File: config.mk
export PLATFORM = ihp-sg13g2
export DESIGN_NAME = ov7670_frame_capture_flat
export DESIGN_NICKNAME = d
export VERILOG_FILES = /design/src/rtl/ov7670_pkg.sv /design/src/rtl/ov7670_frame_capture_if.sv /design/src/rtl/ov7670_frame_capture.sv /design/src/flat_wrapper.sv
export SDC_FILE = /design/constraint.sdc
export NUM_CORES = 1
export LEC_CHECK = 0
export CELL_PAD_IN_SITES_DETAIL_PLACEMENT = 0
export CELL_PAD_IN_SITES_GLOBAL_PLACEMENT = 1
export CORE_ASPECT_RATIO = 0.8
export CORE_UTILIZATION = 50
export CTS_BUF_LIST = sg13g2_buf_4 sg13g2_buf_8
export DETAILED_ROUTE_END_ITERATION = 8
export DONT_BUFFER_PORTS = 1
export PLACE_DENSITY = 0.89
export SLEW_MARGIN = 15
export SYNTH_ARGS = -nofsm -noshare
export SYNTH_HDL_FRONTEND = slang
export SYNTH_SLANG_ARGS = --single-unit
export TNS_END_PERCENT = 10
File: constraint.sdc
create_clock -name pclk_24 -period 2.42 [get_ports pclk_24]
set_clock_uncertainty 0.2 [all_clocks]
set_input_delay 0.121 -clock pclk_24 [delete_from_list [all_inputs] [get_ports pclk_24]]
set_output_delay 0.121 -clock pclk_24 [all_outputs]
set_load 0.02 [all_outputs]
File: src/rtl/ov7670_pkg.sv
// Shared types and default geometry for the OV7670 frame capture block.
package ov7670_pkg;

   localparam int QQVGA_W       = 160;
   localparam int QQVGA_H       = 120;
   localparam int BYTES_PER_PIX = 2;
   localparam int DEF_MAX_BYTES = QQVGA_W * QQVGA_H * BYTES_PER_PIX;

   typedef enum logic [2:0] {
      IDLE    = 3'd0,
      WAIT_VS = 3'd1,
      WAIT_FS = 3'd2,
      CAPTURE = 3'd3,
      DONE    = 3'd4
   } cap_state_t;

endpackage

File: src/rtl/ov7670_frame_capture_if.sv
// Sensor-side DVP inputs plus the framebuffer write stream of the capture block.
interface ov7670_frame_capture_if #(
   parameter int ADDR_W = 16
);

   logic              start;
   logic              vsync;
   logic              href;
   logic [7:0]        d;
   logic [ADDR_W-1:0] addr;
   logic [7:0]        dout;
   logic              we;
   logic              done;

   // master drives the sensor/control side, slave is the capture block
   modport master (
      output start, vsync, href, d,
      input  addr, dout, we, done
   );

   modport slave (
      input  start, vsync, href, d,
      output addr, dout, we, done
   );

endinterface

File: src/rtl/ov7670_frame_capture.sv
// Captures exactly one DVP frame per arm and streams it out as consecutive byte writes.
module ov7670_frame_capture
   import ov7670_pkg::*;
#(
   parameter int MAX_BYTES = DEF_MAX_BYTES,
   parameter int ADDR_W    = 16
) (
   input  logic                   pclk_24,
   input  logic                   reset_n,
   ov7670_frame_capture_if.slave  bus
);

   // cnt carries one extra bit so a full 2**ADDR_W frame fits
   localparam logic [ADDR_W:0] MAX_CNT = MAX_BYTES[ADDR_W:0];

   cap_state_t      state;
   logic [ADDR_W:0] cnt;

   always_ff @(posedge pclk_24 or negedge reset_n) begin
      if (!reset_n) begin
         state    <= IDLE;
         cnt      <= '0;
         bus.addr <= '0;
         bus.dout <= '0;
         bus.we   <= 1'b0;
         bus.done <= 1'b0;
      end else begin
         bus.we   <= 1'b0;
         bus.done <= 1'b0;
         unique case (state)
            IDLE: begin
               if (bus.start) begin
                  cnt   <= '0;
                  state <= WAIT_VS;
               end
            end
            WAIT_VS: begin
               if (bus.vsync) state <= WAIT_FS;
            end
            WAIT_FS: begin
               if (!bus.vsync) state <= CAPTURE;
            end
            CAPTURE: begin
               // vsync has priority: a byte coinciding with the next blanking is dropped
               if (bus.vsync) begin
                  state <= DONE;
               end else if (bus.href && (cnt < MAX_CNT)) begin
                  bus.dout <= bus.d;
                  bus.addr <= cnt[ADDR_W-1:0];
                  bus.we   <= 1'b1;
                  cnt      <= cnt + 1'b1;
               end
            end
            DONE: begin
               bus.done <= 1'b1;
               state    <= IDLE;
            end
            default: state <= IDLE;
         endcase
      end
   end

endmodule

File: src/flat_wrapper.sv
// flat-port wrapper written by rule: the top's interface ports become plain ports
module ov7670_frame_capture_flat import ov7670_pkg::*;
#(
   parameter int MAX_BYTES = DEF_MAX_BYTES,
   parameter int ADDR_W    = 16
)
  (pclk_24, reset_n, bus_start, bus_vsync, bus_href, bus_d, bus_addr, bus_dout, bus_we, bus_done);
  ov7670_frame_capture_if #(.ADDR_W(ADDR_W)) bus_i ();
  input  logic pclk_24;
  input  logic reset_n;
  input wire logic [$bits(bus_i.start)-1:0] bus_start;
  input wire logic [$bits(bus_i.vsync)-1:0] bus_vsync;
  input wire logic [$bits(bus_i.href)-1:0] bus_href;
  input wire logic [$bits(bus_i.d)-1:0] bus_d;
  output wire logic [$bits(bus_i.addr)-1:0] bus_addr;
  output wire logic [$bits(bus_i.dout)-1:0] bus_dout;
  output wire logic [$bits(bus_i.we)-1:0] bus_we;
  output wire logic [$bits(bus_i.done)-1:0] bus_done;
  assign bus_i.start = bus_start;
  assign bus_i.vsync = bus_vsync;
  assign bus_i.href = bus_href;
  assign bus_i.d = bus_d;
  assign bus_addr = bus_i.addr;
  assign bus_dout = bus_i.dout;
  assign bus_we = bus_i.we;
  assign bus_done = bus_i.done;
  ov7670_frame_capture #(.MAX_BYTES(MAX_BYTES), .ADDR_W(ADDR_W)) u_core (.pclk_24(pclk_24), .reset_n(reset_n), .bus(bus_i));
endmodule
==> results.py, run 1 <==
metrics = {
    "flow_run": {
        "maxCapViolCount": 0,
    },
    "clock_network": {
        "cts_htree_levels": 3,
        "post-cts-setup-buffers": 0,
        "clk_pin_slew_ns": 0.04,
        "cts_tree": "done",
        "cts_root_buffer": "buf_4",
        "cts_sinks": 46,
        "clock_path_buffers": 2,
        "cts_inserted_buffers": 9,
        "insertion_delay_ns": 0.23,
    },
    "worst_setup_path": {
        "timing.rr.start": "u_core.state[2]$_DFFE_PN0P_",
        "worstSetupPathType": "reg -> reg",
        "path_max_fanout": 8,
        "worst-r2r-setup-slack_ns": 0.62,
        "cp-startpoint": "u_core.state[2]$_DFFE_PN0P_",
        "worst_ep_required_time_ns": 2.33,
        "crit_arrival_ns": 1.71,
        "crit_path_end": "u_core.cnt[2]$_DFFE_PN0P_",
        "crit_path_end_kind": "flop",
        "start_kind": "flop",
        "r2r_end": "u_core.cnt[2]$_DFFE_PN0P_",
        "rr_worst_depth": 8,
    },
    "detailed_routing": {
        "final_antenna_net_count": 0,
        "avgRoutedWirePerCell_um": 27.71,
        "wl_mm": 5.902,
        "vias": 1365,
        "avgViaCountPerCell": 6.408,
        "drtIter0Drc": 65,
        "firstDrtPassIters": 5,
        "drc": 0,
    },
    "cells_and_area": {
        "diodes": 0,
        "syn_to_final_growth_pct": 10.05,
        "layout_common_cells": "46 x dfrbpq_1, 19 x o21ai_1, 19 x mux2_1, 19 x buf_1, 17 x a21oi_1",
        "drive_above_1_share_pct": 6.103,
        "final_common_cell": "dfrbpq_1",
        "final_util_pct": 59.06,
        "final_cell_area_um2": 4052,
        "nNetsFinal": 226,
        "fillers": 342,
        "fin_cells": 213,
    },
    "power": {
        "power.density_nw_per_um2": 452.0,
        "intPower_uw": 1447,
        "seqPwrFrac_pct": 73.2,
        "combPwrFrac_pct": 10.8,
        "irDropWorstVdd_v": 0.003226,
        "total_leakage_power_uw": 0.1984,
        "power.share.clock_pct": 16.0,
        "netSwitchingFraction_pct": 20.98,
        "p_switching_uw": 384.2,
    },
    "synth": {
        "synth_mux_area_share_pct": 9.364,
        "synth-compound-area-share_pct": 9.216,
        "yosysWarnings": 1,
        "syn-instance-count": 180,
        "syn_nets": 193,
        "synth_area_per_cell_um2": 20.45,
        "syn_area_um2": 3681,
        "ys_types": 26,
        "ys.flop_type": "dfrbpq_1",
        "synth_seq_area_share_pct": 61.21,
        "synth.ff_latch_count": 46,
        "synthSimpleGateAreaFrac_pct": 15.57,
        "synth_comb_area_leader": "simple AND/OR/NAND/NOR gates",
        "synth-xor-area-share_pct": 0.3943,
    },
    "placed_design": {
        "post_dp_cell_area_um2": 3656,
        "dp_hpwl_mm": 4.154,
        "port_buffers": 0,
        "dp.cells": 182,
        "place.gp.congestion": 0.5184,
    },
    "die": {
        "tap-cell-count": 0,
        "die_area_um2": 14630,
        "ios": 39,
        "dieHeight_um": 111.8,
        "core-area_um2": 6860,
        "row_count": 19,
        "die_w_um": 130.9,
        "start_util_pct": 53.66,
    },
    "grt": {
        "grt-ovfl-total": 0,
        "grt_pass1_wl_mm": 9.194,
        "grt_pass1_vias": 1430,
        "antenna_found_initial": 0,
        "global_route.usage.total_pct": 5.728,
        "grt_start_max_net_pins": 47,
    },
    "sta": {
        "finalCritPeriodShare_pct": 74.44,
        "setup_viol": 0,
        "min_period_ns": 1.801,
        "drv_fanout": 0,
        "worstMarginPinSlew_ns": 0.6430,
        "rsz0062_at_grt": "no",
        "fin_hold_ws_ns": 0.09186,
        "final.setup.tns_ns": 0,
        "report.final.hold_viol_count": 0,
        "max_slew_margin_pct": 74.35,
        "slew_viol_final": 0,
        "fmax_mhz": 555.1,
    },
    "worst_hold_path": {
        "hp-class": "reg -> reg",
    },
    "outcome": {
        "outcome": "finished clean",
    },
}
area by class of cell:
cell class              instances  area [µm²]  area share, %
multi-input cells             116        1272          31.39
clock buffers                   9       130.6          3.224
repair buffers                 31       333.9          8.240
flip-flops and latches         46        2253          55.62
clock inverters                 2       10.89         0.2687
inverters                       9       50.80          1.254
through the flow:
step | setup slack [ns] | total power, µW
after floorplan | 1.073 | 1481
after global placement | 0.7479 | 1520
after detailed placement | 0.6326 | 1530
after CTS | 0.6044 | 1844
after global routing | 0.4034 | 1910
final | 0.6186 | 1832
power by group through the flow:
stage	clock network, µW	logic (µW)	registers [µW]
finish	293	198	1340
global route	329	223	1360
CTS	303	194	1350
detailed placement	0	174	1360
global placement	0	167	1350
floorplan	0	155	1330
sequential cells by signal, indices dropped and copies added, names as in the netlist:
name             flops
u_core.state         3
u_core.bus.done      1
u_core.bus.addr     16
u_core.bus.we        1
u_core.cnt          17
u_core.bus.dout      8
repair_timing:
| item | CTS | global route |
|---|---|---|
| endpoints found under the hold margin | 65 | 0 |
| hold buffers | 12 | 0 |
| resized for setup | 0 | 0 |
critical path, stage by stage, from the launching register on:
cell	delay, ns
dfrbpq_1	0.23
nand3b_1	0.19
nor4_2	0.16
o21ai_1	0.22
buf_1	0.18
inv_2	0.04
buf_1	0.17
nand3_1	0.14
mux2_1	0.15
worst min path at each step:
stage                                     startpoint                           to  cells after the start
final                     u_core.cnt[16]$_DFFE_PN0P_   u_core.cnt[16]$_DFFE_PN0P_                      1
after global routing      u_core.cnt[16]$_DFFE_PN0P_   u_core.cnt[16]$_DFFE_PN0P_                      1
after CTS                 u_core.cnt[16]$_DFFE_PN0P_   u_core.cnt[16]$_DFFE_PN0P_                      1
after detailed placement                   bus_vsync  u_core.state[2]$_DFFE_PN0P_                      1
after global placement                     bus_vsync  u_core.state[2]$_DFFE_PN0P_                      1
after floorplan                            bus_vsync  u_core.state[2]$_DFFE_PN0P_                      1
cells in the mapped netlist, drive strengths merged (2+ instances only):
cell type	n	area [µm²]
and2	3	27.22
mux2	19	344.7
o21ai	19	172.4
nor4	2	32.66
nand3	12	108.9
inv	9	50.80
a21oi	17	154.2
nor2	11	83.46
nor3	2	18.14
nand3b	5	63.50
buf	8	90.72
or3	6	78.02
nand4	5	54.43
nand2	11	79.83
dfrbpq	46	2253
routing by layer:
metal	part of all wire [%]	global-route usage, %	wire length, µm	vias to the layer above
Metal3	46	9.106	2738	23
Metal2	51	14.57	2986	597
Metal5	0.61	0	36	-
Metal4	2.4	0	141	3
Metal1	-	-	-	742
cell families after synthesis:
kind of cell	count (synthesis)
compound gates	37
xor+xnor	1
buf+inv	18
flops	46
mux	19
simple gates	59
No activity file was read; power rests on OpenSTA's default activity.
==> run 2: changes to the inputs <==
--- a/config.mk
+++ b/config.mk
@@ -5,14 +5,15 @@
 export SDC_FILE = /design/constraint.sdc
 export NUM_CORES = 1
 export LEC_CHECK = 0
+export ABC_AREA = 1
 export CELL_PAD_IN_SITES_DETAIL_PLACEMENT = 0
 export CELL_PAD_IN_SITES_GLOBAL_PLACEMENT = 1
 export CORE_ASPECT_RATIO = 0.8
-export CORE_UTILIZATION = 50
+export CORE_UTILIZATION = 45
 export CTS_BUF_LIST = sg13g2_buf_4 sg13g2_buf_8
 export DETAILED_ROUTE_END_ITERATION = 8
 export DONT_BUFFER_PORTS = 1
-export PLACE_DENSITY = 0.89
+export PLACE_DENSITY = 0.86
 export SLEW_MARGIN = 15
 export SYNTH_ARGS = -nofsm -noshare
 export SYNTH_HDL_FRONTEND = slang
==> constraint.sdc (replaced) <==
create_clock -name pclk_24 -period 1.6 [get_ports pclk_24]
set_clock_uncertainty 0.2 [all_clocks]
set_input_delay 0.08 -clock pclk_24 [delete_from_list [all_inputs] [get_ports pclk_24]]
set_output_delay 0.08 -clock pclk_24 [all_outputs]
set_load 0.02 [all_outputs]
==> results.py, run 2 <==
metrics = {
    "cells_and_area": {
        "final_util_pct": 53.69,
        "reg.largest.list": "u_core.cnt: 17 flops, u_core.bus.addr: 16 flops, u_core.bus.dout: 8 flops",
        "top_register": "u_core.cnt",
        "syn_to_final_growth_pct": 13.32,
        "layout_common_cells": "46 x dfrbpq_1, 26 x nor2_1, 24 x nand2_1, 17 x inv_1, 17 x mux2_1",
        "multi_input_comb_area_um2": 1174,
        "diodes": 0,
        "final_common_cell": "dfrbpq_1",
        "nNetsFinal": 230,
        "fin_cells": 217,
        "regArea_um2": 2253,
        "fillers": 394,
        "largest_reg_flops": 17,
        "drive_above_1_share_pct": 11.06,
    },
    "clock_network": {
        "clk_pin_slew_ns": 0.05,
        "cts_inserted_buffers": 9,
        "cts_sinks": 46,
        "cts_tree": "done",
        "cts_htree_levels": 3,
        "insertion_delay_ns": 0.23,
        "clock_path_buffers": 2,
        "cts_root_buffer": "buf_4",
    },
    "detailed_routing": {
        "drc": 0,
        "wl_mm": 5.430,
        "avgViaCountPerCell": 5.991,
        "vias": 1300,
        "final_antenna_net_count": 0,
        "avgRoutedWirePerCell_um": 25.02,
        "firstDrtPassIters": 5,
        "drtIter0Drc": 63,
    },
    "power": {
        "power.density_nw_per_um2": 765.5,
        "total_leakage_power_uw": 0.2405,
        "irDropWorstVdd_v": 0.006182,
    },
    "worst_hold_path": {
        "hp-class": "reg -> reg",
    },
    "synth": {
        "synth_top_area_share_pct": 63.63,
        "synth_area_per_cell_um2": 19.25,
        "syn-instance-count": 184,
        "syn_area_um2": 3542,
        "synth_seq_area_share_pct": 63.63,
        "yosysWarnings": 1,
        "synth.largest_area_cell": "dfrbpq_1",
        "ys_types": 22,
        "ys.flop_type": "dfrbpq_1",
        "yosys.cell_count.top_type": "dfrbpq_1",
        "synth.ff_latch_count": 46,
        "synth_area_leaders": "dfrbpq_1 64%, mux2_1 8.7%, nor2_1 5.5%",
        "synthTopCellsByCount": "46 x dfrbpq_1, 27 x nor2_1, 24 x nand2_1",
        "syn_nets": 197,
    },
    "worst_setup_path": {
        "rr_worst_depth": 9,
        "cp_slowest_cell": "dfrbpq_1",
        "worst_ep_required_time_ns": 1.51,
        "r2r_end": "u_core.cnt[14]$_DFFE_PN0P_",
        "crit_family": "simple AND/OR/NAND/NOR gates",
        "crit_path_end_kind": "flop",
        "crit_arrival_ns": 1.38,
        "path_buf_inv": 1,
        "path_max_fanout": 6,
        "crit_path_end": "u_core.cnt[14]$_DFFE_PN0P_",
        "timing.rr.start": "u_core.cnt[0]$_DFFE_PN0P_",
        "worst-r2r-setup-slack_ns": 0.13,
        "max_stage_delay_ns": 0.24,
        "worstSetupPathType": "reg -> reg",
        "cp.depth": 9,
        "cp-startpoint": "u_core.cnt[0]$_DFFE_PN0P_",
        "crit_chain": "nand3_1, nor2b_1, nand4_1, buf_4, nor3_2, nand2_1, nor2b_1, nor2_1, nor2_1",
        "start_kind": "flop",
    },
    "die": {
        "ios": 39,
        "die_area_um2": 15340,
        "dieHeight_um": 114.4,
        "start_util_pct": 47.38,
        "core-area_um2": 7475,
        "die_w_um": 134.2,
        "row_count": 20,
        "tap-cell-count": 0,
    },
    "sta": {
        "slew_viol_final": 0,
        "report.final.hold_viol_count": 0,
        "worstMarginPinSlew_ns": 0.1991,
        "min_period_ns": 1.469,
        "drv_fanout": 1,
        "fmax_mhz": 680.7,
        "setup_viol": 0,
        "layout_setup_ws_ns": 0.1309,
        "final.setup.tns_ns": 0,
        "max_slew_margin_pct": 92.06,
        "finalCritPeriodShare_pct": 91.82,
    },
    "outcome": {
        "failed_checks": "fanout limit",
        "outcome": "complete, but fails checks",
    },
    "placed_design": {
        "dp.cells": 191,
        "dp_hpwl_mm": 3.881,
        "dp_slack_ns": 0.08732,
        "port_buffers": 0,
        "place.gp.congestion": 0.4547,
    },
    "grt": {
        "antenna_found_initial": 0,
        "grt_pass1_wl_mm": 8.661,
        "global_route.usage.total_pct": 5.279,
        "grt-ovfl-total": 0,
        "grt_pass1_vias": 1403,
        "grt_start_max_net_pins": 47,
    },
    "flow_run": {
        "maxCapViolCount": 0,
    },
}
[run 2: worst min-delay path, stage by stage (launching register included)]
cell and delay (ns):
dfrbpq_1 0.17, inv_1 0.04, nor2_1 0.04
[run 2: report_power, final]
| part | switching, µW | internal (µW) |
|---|---|---|
| combinational | 290 | 246 |
| sequential | 207 | 1880 |
| clock | 238 | 210 |
[run 2: worst min path at each step]
stage | from | to | cells after the start
after global placement | reset_n | u_core.cnt[9]$_DFFE_PN0P_ | 0
after floorplan | reset_n | u_core.bus.addr[0]$_DFFE_PN0P_ | 0
after detailed placement | reset_n | u_core.cnt[10]$_DFFE_PN0P_ | 0
after CTS | reset_n | u_core.cnt[15]$_DFFE_PN0P_ | 0
after global routing | u_core.state[2]$_DFFE_PN0P_ | u_core.bus.done$_DFF_PN0_ | 2
final | u_core.cnt[16]$_DFFE_PN0P_ | u_core.cnt[16]$_DFFE_PN0P_ | 2
[run 2: through the flow]
stage	hold slack, ns	cell area (µm²)	power [µW]
after global routing	0.09263	4013	3229
after CTS	-0.2490	3932	3092
after floorplan	-0.02299	3542	2433
after detailed placement	0.001517	3594	2597
after global placement	-0.00004384	3594	2584
final	0.07582	4013	3072
[run 2: layout make-up]
cell class              instances  area share, %
clock inverters                 2         0.2712
repair buffers                 25          8.680
clock buffers                   9          3.255
inverters                      17          2.396
multi-input cells             118          29.25
flip-flops and latches         46          56.15
[run 2: what timing repair did]
| item | CTS | global route |
|---|---|---|
| hold endpoints to repair | 61 | 46 |
| setup endpoints to repair | 0 | 6 |
| setup buffers | 0 | 1 |
| resized for setup | 0 | 2 |
| hold buffers | 12 | 2 |
[run 2: logic make-up after synthesis]
logic type,after synthesis,synth area share [%]
buffers and inverters,20,3.330
AO/OA/AOI/OAI,23,6.148
multiplexers,17,8.709
AND/OR/NAND/NOR,78,18.19
flip-flops,46,63.63
[run 2: metal layers]
layer   global-route usage, %  routed length (µm)  vias up
Metal5                      0                  24        -
Metal4                 0.5376                 230        2
Metal3                  9.118                2633       25
Metal2                  11.86                2542      569
Metal1                      -                   -      704
